**src/rtl/dmem_access_ctrl.sv**
```systemverilog
// Requester-side controller for the dual-port Data_Mem BRAM: single-word writes on port A,
// flow-controlled burst reads on port B returned through a small response FIFO.
module dmem_access_ctrl #(
    parameter int unsigned ADDR_W     = 8,
    parameter int unsigned DATA_W     = 64,
    parameter int unsigned RD_LAT     = 1,
    parameter int unsigned FIFO_DEPTH = 4
) (
    input  logic              clk,
    input  logic              rst_n,
    input  logic              req_valid,
    output logic              req_ready,
    input  logic              req_we,
    input  logic [ADDR_W-1:0] req_addr,
    input  logic [DATA_W-1:0] req_wdata,
    input  logic [ADDR_W-1:0] req_len,
    output logic              resp_valid,
    input  logic              resp_ready,
    output logic [DATA_W-1:0] resp_data,
    output logic              resp_last,
    output logic [ADDR_W-1:0] mem_addra,
    output logic [DATA_W-1:0] mem_dina,
    output logic              mem_wea,
    output logic [ADDR_W-1:0] mem_addrb,
    input  logic [DATA_W-1:0] mem_doutb
);

    localparam int unsigned PW = (FIFO_DEPTH > 1) ? $clog2(FIFO_DEPTH) : 1;
    localparam int unsigned CW = $clog2(FIFO_DEPTH + RD_LAT + 2);

    localparam logic [1:0] StIdle  = 2'd0;
    localparam logic [1:0] StBurst = 2'd1;
    localparam logic [1:0] StDrain = 2'd2;

    localparam logic [CW-1:0]     DEPTH_C  = CW'(FIFO_DEPTH);
    localparam logic [PW-1:0]     PTR_MAX  = PW'(FIFO_DEPTH - 1);
    localparam logic [PW-1:0]     PTR_ONE  = PW'(1);
    localparam logic [ADDR_W-1:0] ADDR_ONE = ADDR_W'(1);
    localparam logic [ADDR_W:0]   CNT_ONE  = (ADDR_W + 1)'(1);

    logic [1:0]        state_q, state_d;
    logic [ADDR_W-1:0] len_q, len_d;
    logic [ADDR_W:0]   issue_cnt_q, issue_cnt_d;
    logic [ADDR_W-1:0] addra_q, addra_d;
    logic [DATA_W-1:0] dina_q, dina_d;
    logic              wea_q, wea_d;
    logic [ADDR_W-1:0] addrb_q, addrb_d;

    logic [RD_LAT:0]   vld_q, vld_d;
    logic [RD_LAT:0]   last_q, last_d;
    logic              issue, issue_last;

    logic [DATA_W-1:0]     fifo_data_q [FIFO_DEPTH];
    logic [FIFO_DEPTH-1:0] fifo_last_q;
    logic [PW-1:0]         wptr_q, rptr_q;
    logic [CW-1:0]         cnt_q, cnt_d;
    logic [CW-1:0]         in_flight;

    logic push, pop, room, drain_done, accept;

    function automatic logic [PW-1:0] ptr_inc(input logic [PW-1:0] p);
        return (p == PTR_MAX) ? '0 : p + PTR_ONE;
    endfunction

    always_comb begin
        in_flight = '0;
        for (int i = 0; i <= int'(RD_LAT); i++) begin
            in_flight = in_flight + CW'(vld_q[i]);
        end
    end

    assign push   = vld_q[RD_LAT];
    assign pop    = resp_valid && resp_ready;
    assign cnt_d  = cnt_q + CW'(push) - CW'(pop);
    // Every issued read already owns a FIFO slot, so the buffer can never overflow.
    assign room   = (cnt_q + in_flight - CW'(pop)) < DEPTH_C;
    assign drain_done = (in_flight == CW'(push)) && (cnt_d == '0);
    assign accept = req_valid && req_ready;

    always_comb begin
        state_d     = state_q;
        len_d       = len_q;
        issue_cnt_d = issue_cnt_q;
        addra_d     = addra_q;
        dina_d      = dina_q;
        wea_d       = 1'b0;
        addrb_d     = addrb_q;
        issue       = 1'b0;
        issue_last  = 1'b0;
        case (state_q)
            StIdle: begin
                if (accept) begin
                    if (req_we) begin
                        wea_d   = 1'b1;
                        addra_d = req_addr;
                        dina_d  = req_wdata;
                    end else begin
                        issue       = 1'b1;
                        issue_last  = (req_len == '0);
                        addrb_d     = req_addr;
                        len_d       = req_len;
                        issue_cnt_d = CNT_ONE;
                        state_d     = issue_last ? StDrain : StBurst;
                    end
                end
            end
            StBurst: begin
                if (room) begin
                    issue       = 1'b1;
                    addrb_d     = addrb_q + ADDR_ONE;
                    issue_cnt_d = issue_cnt_q + CNT_ONE;
                    if (issue_cnt_q == {1'b0, len_q}) begin
                        issue_last = 1'b1;
                        state_d    = StDrain;
                    end
                end
            end
            StDrain: begin
                if (drain_done) begin
                    state_d = StIdle;
                end
            end
            default: state_d = StIdle;
        endcase
    end

    // Valid/last bits follow each issued read until its word appears on mem_doutb.
    always_comb begin
        vld_d     = '0;
        last_d    = '0;
        vld_d[0]  = issue;
        last_d[0] = issue_last;
        for (int i = 1; i <= int'(RD_LAT); i++) begin
            vld_d[i]  = vld_q[i-1];
            last_d[i] = last_q[i-1];
        end
    end

    always_ff @(posedge clk or negedge rst_n) begin
        if (!rst_n) begin
            state_q     <= StIdle;
            len_q       <= '0;
            issue_cnt_q <= '0;
            addra_q     <= '0;
            dina_q      <= '0;
            wea_q       <= 1'b0;
            addrb_q     <= '0;
            vld_q       <= '0;
            last_q      <= '0;
        end else begin
            state_q     <= state_d;
            len_q       <= len_d;
            issue_cnt_q <= issue_cnt_d;
            addra_q     <= addra_d;
            dina_q      <= dina_d;
            wea_q       <= wea_d;
            addrb_q     <= addrb_d;
            vld_q       <= vld_d;
            last_q      <= last_d;
        end
    end

    always_ff @(posedge clk or negedge rst_n) begin
        if (!rst_n) begin
            for (int i = 0; i < int'(FIFO_DEPTH); i++) begin
                fifo_data_q[i] <= '0;
            end
            fifo_last_q <= '0;
            wptr_q      <= '0;
            rptr_q      <= '0;
            cnt_q       <= '0;
        end else begin
            if (push) begin
                fifo_data_q[wptr_q] <= mem_doutb;
                fifo_last_q[wptr_q] <= last_q[RD_LAT];
                wptr_q              <= ptr_inc(wptr_q);
            end
            if (pop) begin
                rptr_q <= ptr_inc(rptr_q);
            end
            cnt_q <= cnt_d;
        end
    end

    assign resp_valid = (cnt_q != '0);
    assign resp_data  = resp_valid ? fifo_data_q[rptr_q] : '0;
    assign resp_last  = resp_valid && fifo_last_q[rptr_q];
    assign req_ready  = rst_n && (state_q == StIdle);

    assign mem_addra = addra_q;
    assign mem_dina  = dina_q;
    assign mem_wea   = wea_q;
    assign mem_addrb = addrb_q;

endmodule

```
**config.mk**
```make
export PLATFORM = asap7
export DESIGN_NAME = dmem_access_ctrl
export DESIGN_NICKNAME = d
export VERILOG_FILES = /design/src/rtl/dmem_access_ctrl.sv
export SDC_FILE = /design/constraint.sdc
export NUM_CORES = 1
export LEC_CHECK = 0
export BUFFER_PORTS_ARGS = -buffer_cell BUFx4_ASAP7_75t_R
export CORE_MARGIN = 1
export CORE_UTILIZATION = 52
export CORNER = TC
export CTS_BUF_LIST = BUFx8_ASAP7_75t_R BUFx16f_ASAP7_75t_R
export CTS_CLUSTER_SIZE = 16
export DETAILED_ROUTE_END_ITERATION = 6
export GPL_TIMING_DRIVEN = 0
export PLACE_DENSITY = 0.75
export SLEW_MARGIN = 40
export SYNTH_ARGS = -nofsm -noshare
export SYNTH_HDL_FRONTEND = slang
export SYNTH_SLANG_ARGS = --single-unit
```
**constraint.sdc**
```tcl
# times in ps, capacitances in fF
create_clock -name clk -period 920 [get_ports clk]
set_clock_uncertainty 20 [all_clocks]
set_input_delay 0 -clock clk [delete_from_list [all_inputs] [get_ports clk]]
set_output_delay 0 -clock clk [all_outputs]
set_load 0.5 [all_outputs]
```
==> results of run 1 <==
## cell families after synthesis
group / after synthesis / share of synthesized area
compound gates: 588 / 0.218
other cells: 1 / 0.000163
xor+xnor: 11 / 0.00656
flops: 371 / 0.523
buf+inv: 373 / 0.0764
simple gates: 534 / 0.175
fa+ha+maj: 2 / 0.00125
## cell type report
cell class                      instances  area, um^2  share of cell area
Buffer                                137        10.2              0.0258
Timing Repair Buffer                 1183        96.9               0.245
Sequential cell                       371         141               0.355
Multi-Input combinational cell       1135         108               0.273
Inverter                              236        10.4              0.0262
Tap cell                              166        4.84              0.0122
Clock inverter                          2       0.496             0.00125
Tie cell                              371        16.2              0.0410
Clock buffer                           27        8.22              0.0208
## where the power goes
part,internal (mW),switching (mW)
clock,0.192,0.170
sequential,0.796,0.183
combinational,0.870,0.613
total,1.86,0.966
## worst paths after layout
kind                                                end  cells past startpoint  slack, ps
min in group asynchronous      mem_addrb[0]$_DFFE_PN0P_                      8         16
min                         fifo_data_q[17]$_DFFE_PN0P_                      7          2
max reg2reg                    mem_dina[43]$_DFFE_PN0P_                      6        537
max in group asynchronous  fifo_data_q[206]$_DFFE_PN0P_                     10        647
min reg2reg                         last_q[1]$_DFF_PN0_                      1         30
max                            mem_dina[43]$_DFFE_PN0P_                     15        432
## critical path, delay by kind of cell
| family | cells | cell delay [ps] |
|---|---|---|
| AND/OR/NAND/NOR | 3 | 160 |
| AO/OA/AOI/OAI | 1 | 31 |
| buffers and inverters | 11 | 311 |
## state kept, by name, indices dropped and copies added (netlist names)
| signal | flops |
|---|---|
| state_q | 2 |
| wptr_q | 2 |
| len_q | 8 |
| fifo_data_q | 256 |
| mem_addrb | 8 |
| cnt_q | 3 |
| mem_wea | 1 |
| mem_dina | 64 |
| vld_q | 2 |
| last_q | 2 |
| issue_cnt_q | 9 |
| mem_addra | 8 |
| fifo_last_q | 4 |
| rptr_q | 2 |
## repair_timing
| action | in CTS | in global routing |
|---|---|---|
| endpoints found under the hold margin | 567 | 109 |
| hold buffers | 551 | 332 |
| endpoints found under the setup margin | 0 | 0 |
## cell usage in the layout (no fill, tap or decap), types with 15 or more instances in the layout
cell type,count
AO21x1,341
INVx1,235
BUFx2,1015
BUFx4,294
BUFx16f,24
AND3x1,79
DFFASRHQNx1,371
NOR2x1,267
OA211x2,131
TIEHIx1,371
OR3x1,15
NAND2x1,141
OA21x2,79
## routing by layer
metal / wire length (um) / share of wire
M4: 1270 / 0.15
M3: 4340 / 0.52
M6: 12 / 0.0014
M7: 0 / 0
M2: 2440 / 0.29
M5: 323 / 0.039
==> reports/results.ini, run 1 <==
[grt]
m4_usage = 0.0546
grt_pass1_wl_um = 11100
grt_max_degree = 94
m2_usage = 0.305
first_global_vias = 21400
grt-ovfl-total = 0
grt_busiest_layer = M2
grt.total_usage = 0.139
grt_use_m3 = 0.295

[yosys]
synth.area.top_cells = DFFASRHQNx1 52%, AO21x1 11%, NOR2x1 8.7%
netlist.area_leader.share = 0.523
async_flop_share = 1.00
syn_avg_cell_area_um2 = 0.143
yosysMostFrequentCell = DFFASRHQNx1
ys_ff_latch = 371
synth_commonest_cells = 371 x DFFASRHQNx1, 341 x AO21x1, 267 x NOR2x1
yosysWarnings = 1
seq_area_frac_synth = 0.523
synth.distinct_cells = 38
synth_area_leader_cell = DFFASRHQNx1
syn_area_um2 = 269
synth_cells = 1880
synth_ff_type = DFFASRHQNx1

[placed_design]
io_buffers = 295
post_dp_cell_area_um2 = 323
gp_congestion = 0.582
pre_cts_ws_ps = 534
dpl.hpwl_um = 4740
numPlacedInstances = 2716

[worst_setup_path]
crit_path_start_kind = input pin
r2r-start = state_q[1]$_DFFE_PN0P_
arrival_ps = 542
slowest_stage = NAND2x1
crit_required_ps = 974
crit_type = in -> reg
crit_path_frequent_cell = BUFx2
endpoint_kind = flip-flop
critical_path.max_stage_delay_ps = 64
crit_start = rst_n
path_cells = BUFx2, BUFx2, BUFx2, BUFx2, BUFx12, BUFx2, BUFx24, BUFx8, BUFx24, NAND2x1, NOR2x1, NAND2x1, BUFx2, AO21x1, BUFx2
cp_max_fo = 87

[timing]
rsz0062_at_grt = no
fin_ws_ps = 432
fin_crit_sh = 0.530
setup_violations = 0
fmax_ghz = 2.05
fin_setup_tns_ps = 0
drv_slew = 0
post-route-min-period_ps = 488
hold_ws_ps = 1.61
final_hold_viol_count = 0
worstMarginPinSlew_ps = 180
max_slew_margin = 0.436

[min_path]
hold_path.class = in -> reg
hold_start = mem_doutb[17]

[detailed_routing]
drc_errors = 0
drtIter0Drc = 556
vias = 25200
drtAntennaViolNets = 0
dr.pass1.iters = 7
wl_per_cell_um = 2.31
vias_per_cell = 6.95
wirelength_um = 8390

[clock_network]
clockRootBuffer = BUFx8
cts_buffers = 27
clockBufferDepth = 3
htree_levels = 1
cts_sinks = 371
clk_latency_ps = 96
clk_pin_slew_ps = 15
post-cts-setup-buffers = 0
cts_tree = built

[floorplanning]
io_pins = 297
num_rows = 83
die_h_um = 24.7
die_x_um = 24.7
start_util = 0.529
die-area_um2 = 613
core_um2 = 508

[cells_and_area]
final_design_area_no_fill_um2 = 396
nFillCells = 2142
fin_util = 0.779
final_cells = 3628
drive_above_1_share = 0.460
nNetsFinal = 3612
antenna_cells = 0
area_growth_pct = 47.1

[pwr]
p_per_area_nw_per_um2 = 7140
total_power_mw = 2.82
leakagePower_nw = 292
vdd_drop_max_uv = 3630

[run_status]
status = completed

[job]
cap_viol_max_count = 0

No activity file was read; power rests on OpenSTA's default activity.
==> inputs of run 2 (changes only) <==
- ABC_AREA: default -> 1
- PLACE_DENSITY: 0.75 -> 0.78
- clock period: 920 -> 415 ps (I/O delays scaled with it)
==> run 2 against run 1 <==
Effect of this change:
- the flow now finishes with violations (negative setup slack)
- register-to-register slack worse by 510 ps
- global-route usage is 0.36 points higher
- power is 120% higher
- worst setup slack worse by 450 ps
- sequential cell count stayed put
- largest power group unchanged
- via count is 1.3% higher
- core utilization is 0.79 points higher
- sequential share of layout area is 0.36 points lower
- critical path depth is 2 higher
- first-iteration DRC count is 2.5% higher
- sequential power is 110% higher
- synthesized cell count is 3.9% lower
==> reports/results.ini, run 2 <==
[run_status]
status = finished, violations left
violations = negative setup slack

[cells_and_area]
fin_util = 0.787  ; +0.00792
area_growth_pct = 49.0
largest_reg_flops = 256  ; unchanged
final_cell_mix = 1057 x BUFx2, 544 x AO21x1, 371 x DFFASRHQNx1, 371 x TIEHIx1, 302 x NOR2x1
antenna_cells = 0  ; unchanged
top_register = fifo_data_q
drive_above_1_share = 0.442  ; -0.0182
final_cells = 3612  ; -0.44%
layout_commonest_cell = BUFx2
nNetsFinal = 3597  ; -0.42%

[clock_network]
clockRootBuffer = BUFx8
htree_levels = 1  ; unchanged
cts_sinks = 371  ; unchanged
cts_tree = built
clk_pin_slew_ps = 14  ; about the same
cts_buffers = 27  ; unchanged
clockBufferDepth = 3  ; unchanged
clk_latency_ps = 96  ; about the same

[timing]
fmax_ghz = 2.30
fin_setup_tns_ps = -557  ; -557 ps
max_slew_margin = 0.262  ; -0.174
post-route-min-period_ps = 434
worstMarginPinSlew_ps = 236  ; +55.8 ps
setup_violations = 50  ; +50
final_hold_viol_count = 0  ; unchanged
fin_crit_sh = 1.05
drv_slew = 0  ; unchanged
fin_ws_ps = -19.3  ; -451 ps

[placed_design]
pre_cts_ws_ps = -56.9  ; -591 ps
io_buffers = 296  ; +0.34%
gp_congestion = 0.590  ; +1.4%
dpl.hpwl_um = 4610  ; -2.8%
numPlacedInstances = 2643  ; -2.7%

[floorplanning]
die_h_um = 24.7  ; -0.15%
start_util = 0.528  ; -0.00175
io_pins = 297  ; unchanged
die_x_um = 24.7  ; -0.15%
num_rows = 83  ; unchanged
core_um2 = 508  ; unchanged
die-area_um2 = 611  ; -0.31%

[detailed_routing]
vias = 25500  ; +1.3%
dr.pass1.iters = 4  ; -3
drtAntennaViolNets = 0  ; unchanged
vias_per_cell = 7.07  ; +1.7%
drtIter0Drc = 570  ; +2.5%
drc_errors = 0  ; unchanged
wirelength_um = 8650  ; +3.1%
wl_per_cell_um = 2.39  ; +3.5%

[grt]
grt_max_degree = 82  ; -13%
grt_pass1_wl_um = 11400  ; +2.3%
first_global_vias = 21200  ; -0.73%
grt.total_usage = 0.142  ; +0.00362
grt-ovfl-total = 0  ; unchanged

[yosys]
seq_area_frac_synth = 0.524  ; +0.00173
synth_comb_area_leader = compound AO/OA/AOI/OAI gates
synth-simple-area-share = 0.158  ; -0.0178
synth_ff_type = DFFASRHQNx1
yosys.area_share.adder = 0.000761  ; -0.000485
syn_avg_cell_area_um2 = 0.149  ; +3.8%
synth_commonest_cells = 544 x AO21x1, 371 x DFFASRHQNx1, 302 x NOR2x1
synth.area.top_cells = DFFASRHQNx1 52%, AO21x1 18%, NOR2x1 9.8%
yosysMostFrequentCell = AO21x1
synth-compound-area-share = 0.245  ; +0.0278
syn_area_um2 = 268  ; -0.33%
yosysWarnings = 1  ; unchanged
synthXorXnorAreaFrac = 0.0161  ; +0.00959
ys_ff_latch = 371  ; unchanged
synth_area_leader_cell = DFFASRHQNx1
synth_cells = 1806  ; -3.9%
async_flop_share = 1.00  ; unchanged
netlist.area_leader.share = 0.524  ; +0.00173
synth.distinct_cells = 29  ; -24%

[pwr]
power.internal_mw = 4.04  ; +120%
vdd_drop_max_uv = 6690  ; +84%
leakagePower_nw = 290  ; -0.67%
seq_power_share = 0.328  ; -0.019
power_switching_mw = 2.30  ; +140%
power_frac_comb = 0.546  ; +0.021
p_per_area_nw_per_um2 = 15900  ; +120%
swShare = 0.363  ; +0.0208
pwr-share-clk = 0.126  ; -0.002
total_power_mw = 6.35  ; +120%

[worst_setup_path]
arrival_ps = 488  ; -54 ps
endpoint_kind = flip-flop
crit_type = in -> reg
crit_required_ps = 469  ; -505 ps
crit_path_start_kind = input pin
cp_max_fo = 56  ; -36%

[min_path]
hold_path.class = in -> async

[job]
cap_viol_max_count = 0  ; unchanged

## run 2: changes by cell type after synthesis, moves of 8 or more
cell,previous run,this run
AO21x1,341,544
OA211x2,131,0
INVx1,235,105
AOI21x1,4,82
AND3x1,79,14
NAND2x1,141,89
NOR2x1,267,302
NAND2x2,0,13
NAND3x1,1,14
OA21x2,79,66
XOR2x2,7,18
OR3x1,15,5
OAI21x1,6,14
## run 2: worst paths after layout
| check | start | to | slack, ps | depth (start not counted) |
|---|---|---|---|---|
| setup reg to reg | cnt_q[1]$_DFF_PN0_ | state_q[0]$_DFFE_PN0P_ | 28 | 12 |
| hold reg to reg | last_q[0]$_DFF_PN0_ | last_q[1]$_DFF_PN0_ | 24 | 1 |
| hold / removal | rst_n | fifo_data_q[77]$_DFFE_PN0P_ | 2 | 6 |
| min in group clk | req_wdata[61] | mem_dina[61]$_DFFE_PN0P_ | 3 | 7 |
| max in group asynchronous | rst_n | mem_addrb[6]$_DFFE_PN0P_ | 201 | 13 |
| setup / recovery | rst_n | mem_dina[38]$_DFFE_PN0P_ | -19 | 17 |
## run 2: stage by stage
step | hold WS, ps | area [um^2]
global placement | 12.1 | 319
CTS | -119 | 370
floorplan | -41.2 | 284
global route | 0.321 | 400
detailed placement | -16.6 | 322
finish | 2.09 | 400
## run 2: power by group through the flow
stage               Sequential, mW  Combinational (mW)  Clock, mW
floorplan                     2.02                2.13          0
global placement              2.06                2.94          0
detailed placement            2.06                2.98          0
CTS                           2.05                3.25      0.798
global route                  2.10                3.59      0.831
finish                        2.08                3.47      0.800
## run 2: critical path: stages
cell    delay, ps
BUFx2          13
BUFx2          18
BUFx12         22
BUFx24         22
BUFx2          17
BUFx2          24
BUFx8          27
BUFx24         24
BUFx24         26
AND3x1         38
BUFx3          22
AND3x1         26
BUFx2          37
BUFx3          42
BUFx2          43
AO21x1         30
BUFx2          21
## run 2: area by class of cell
cell class / count / area [um^2]
Clock buffer: 27 / 8.22
Inverter: 108 / 4.78
Clock inverter: 1 / 0.350
Tie cell: 371 / 16.2
Sequential cell: 371 / 141
Multi-Input combinational cell: 1192 / 113
Timing Repair Buffer: 1242 / 102
Buffer: 134 / 10.2
Fill cell: 1990 / 108
Tap cell: 166 / 4.84
## run 2: repair_timing
action,4_1_cts,5_1_grt
hold buffers,537,400
gates resized for setup,5,2
setup buffers,0,3
endpoints found under the hold margin,673,472
endpoints found under the setup margin,40,45
## run 2: cell families (layout without fill, tap and decap cells)
family / count (synthesis) / after routing
compound gates: 708 / 708
simple gates: 456 / 456
flops: 371 / 371
buf+inv: 242 / 1512
xor+xnor: 27 / 27
fa+ha+maj: 1 / 1
other cells: 1 / 371
## run 2: per-layer routing
| metal | GRT usage | vias to the layer above | wire length [um] |
|---|---|---|---|
| M7 | 0 | - | 0 |
| M6 | 0 | 0 | 6 |
| M5 | 0.0213 | 10 | 273 |
| M4 | 0.0496 | 289 | 1490 |
| M3 | 0.302 | 2931 | 4350 |
| M2 | 0.326 | 13500 | 2530 |
| M1 | - | 8837 | - |
==> inputs of run 3 (changes only) <==
- CORE_UTILIZATION: 52 -> 40
- PLACE_DENSITY: 0.78 -> default
==> run 3 against run 2 <==
Effect of this change:
- final area increased by 0.53%
- core utilization decreased by 18 points
- critical path type is now reg -> out
- final cell count increased by 1.8%
- non-clock buffer count decreased by 9
- the run ends with negative hold slack unresolved
- critical endpoint is now resp_data[42]
==> reports/results.ini, run 3 (synthesis results as in run 2) <==
[cells_and_area]
nFillCells = 3291  ; +65%
largest_reg_flops = 256  ; unchanged
top_register = fifo_data_q
final_design_area_no_fill_um2 = 402  ; +0.53%
drive_above_1_share = 0.442  ; about the same
antenna_cells = 0  ; unchanged
final_cell_mix = 1040 x BUFx2, 544 x AO21x1, 371 x DFFASRHQNx1, 371 x TIEHIx1, 301 x NOR2x1
layout_commonest_cell = BUFx2
area_growth_pct = 49.8
nNetsFinal = 3588  ; -0.25%

[pwr]
p_per_area_nw_per_um2 = 15400  ; -2.7%
total_power_mw = 6.21  ; -2.2%
vdd_drop_max_uv = 5690  ; -15%
leakagePower_nw = 290  ; about the same

[placed_design]
post_dp_cell_area_um2 = 323  ; +0.52%
gp_congestion = 0.561  ; -4.8%
io_buffers = 296  ; unchanged
dpl.hpwl_um = 4860  ; +5.4%

[timing]
worstMarginPinSlew_ps = 179  ; -56.9 ps
fin_setup_tns_ps = 0  ; +557 ps
setup_violations = 0  ; -100%
max_slew_margin = 0.440  ; +0.178
fin_crit_sh = 0.964  ; -0.0827
drv_slew = 0  ; unchanged
post-route-min-period_ps = 400  ; -34.3 ps
hold_ws_ps = -0.681  ; -2.77 ps
final_hold_viol_count = 1  ; +1
fmax_ghz = 2.50  ; +8.6%

[grt]
grt.total_usage = 0.111  ; -0.0315
grt-ovfl-total = 0  ; unchanged
grt_max_degree = 89  ; +8.5%
grt_pass1_wl_um = 11200  ; -1.9%
first_global_vias = 21000  ; -1.2%

[floorplanning]
num_rows = 95  ; +14%
die_x_um = 27.9  ; +13%
io_pins = 297  ; unchanged
core_um2 = 663  ; +31%
die_h_um = 27.9  ; +13%
die-area_um2 = 778  ; +27%
start_util = 0.404  ; -0.123

[detailed_routing]
drtIter0Drc = 485  ; -15%
wl_per_cell_um = 2.20  ; -8.1%
vias = 24100  ; -5.8%
drc_errors = 0  ; unchanged
wirelength_um = 8090  ; -6.4%
dr.pass1.iters = 4  ; unchanged
drtAntennaViolNets = 0  ; unchanged
vias_per_cell = 6.54  ; -7.4%

[min_path]
hold_path.class = in -> async

[clock_network]
cts_tree = built
cts_buffers = 27  ; unchanged
clk_pin_slew_ps = 15  ; about the same
clk_latency_ps = 97  ; about the same
clockBufferDepth = 3  ; unchanged
htree_levels = 1  ; unchanged
clockRootBuffer = BUFx8
cts_sinks = 371  ; unchanged

[worst_setup_path]
cp_max_fo = 10  ; -82%
crit_start = rptr_q[0]$_DFFE_PN0P_
r2r-start = cnt_q[1]$_DFF_PN0_
crit_path_start_kind = flip-flop
crit_type = reg -> out
arrival_ps = 380  ; -108 ps
endpoint_kind = primary output
crit_required_ps = 395  ; -74 ps

[run_status]
violations = negative hold slack
status = finished, violations left

[job]
cap_viol_max_count = 0  ; unchanged

-- run 3: timing repair --
| item | in CTS | in global routing |
|---|---|---|
| cloned | 0 | 2 |
| hold buffers | 549 | 376 |
| setup endpoints to repair | 40 | 147 |
| pin swaps | 0 | 1 |
| endpoints found under the hold margin | 681 | 276 |
| setup buffers | 0 | 5 |
-- run 3: worst paths after layout --
| path | cells after the start | endpoint | slack [ps] |
|---|---|---|---|
| min reg2reg | 1 | last_q[1]$_DFF_PN0_ | 27 |
| min | 7 | fifo_data_q[205]$_DFFE_PN0P_ | -0.7 |
| max | 7 | resp_data[42] | 15 |
| min in group clk | 7 | fifo_data_q[220]$_DFFE_PN0P_ | 3 |
| max in group asynchronous | 9 | fifo_data_q[42]$_DFFE_PN0P_ | 150 |
| max reg2reg | 12 | state_q[0]$_DFFE_PN0P_ | 38 |
-- run 3: per-stage QoR --
step | instances | util | setup slack (ps)
final | 3676 | 0.606 | 15.0
after global routing | 3676 | 0.606 | -5.13
after CTS | 3292 | 0.561 | 0.145
after detailed placement | 2714 | 0.488 | -34.3
after global placement | 2710 | 0.485 | -340
after floorplan | 2176 | - | 28.5
-- run 3: worst max-delay path, cell delays in order (launching register included) --
cell and delay, ps:
DFFASRHQNx1 72, INVx2 23, BUFx2 41, BUFx2 43, AO21x1 28, AO21x1 26, AOI21x1 15, BUFx4 27
-- run 3: final cells by class --
type,instances,area [um^2],share of cell area
Multi-Input combinational cell,1192,113,0.281
Tie cell,371,16.2,0.0404
Tap cell,238,6.94,0.0173
Clock buffer,27,8.22,0.0205
Sequential cell,371,141,0.350
Inverter,108,4.80,0.0119
Timing Repair Buffer,1233,101,0.252
Buffer,134,10.5,0.0260
Clock inverter,2,0.394,0.000979
-- run 3: routing by layer --
metal / vias up / wire length [um] / part of all wire / GRT usage
M7: - / 0 / 0 / 0
M6: 0 / 1 / 0.00012 / 0
M5: 4 / 192 / 0.024 / 0.0151
M4: 188 / 967 / 0.12 / 0.0372
M3: 1682 / 4060 / 0.50 / 0.228
M2: 13400 / 2870 / 0.35 / 0.264
M1: 8819 / - / - / -
-- run 3: power by group --
part	internal [mW]	switching, mW
logic	1.89	1.46
clock network	0.423	0.379
registers	1.68	0.374
total	4.00	2.21
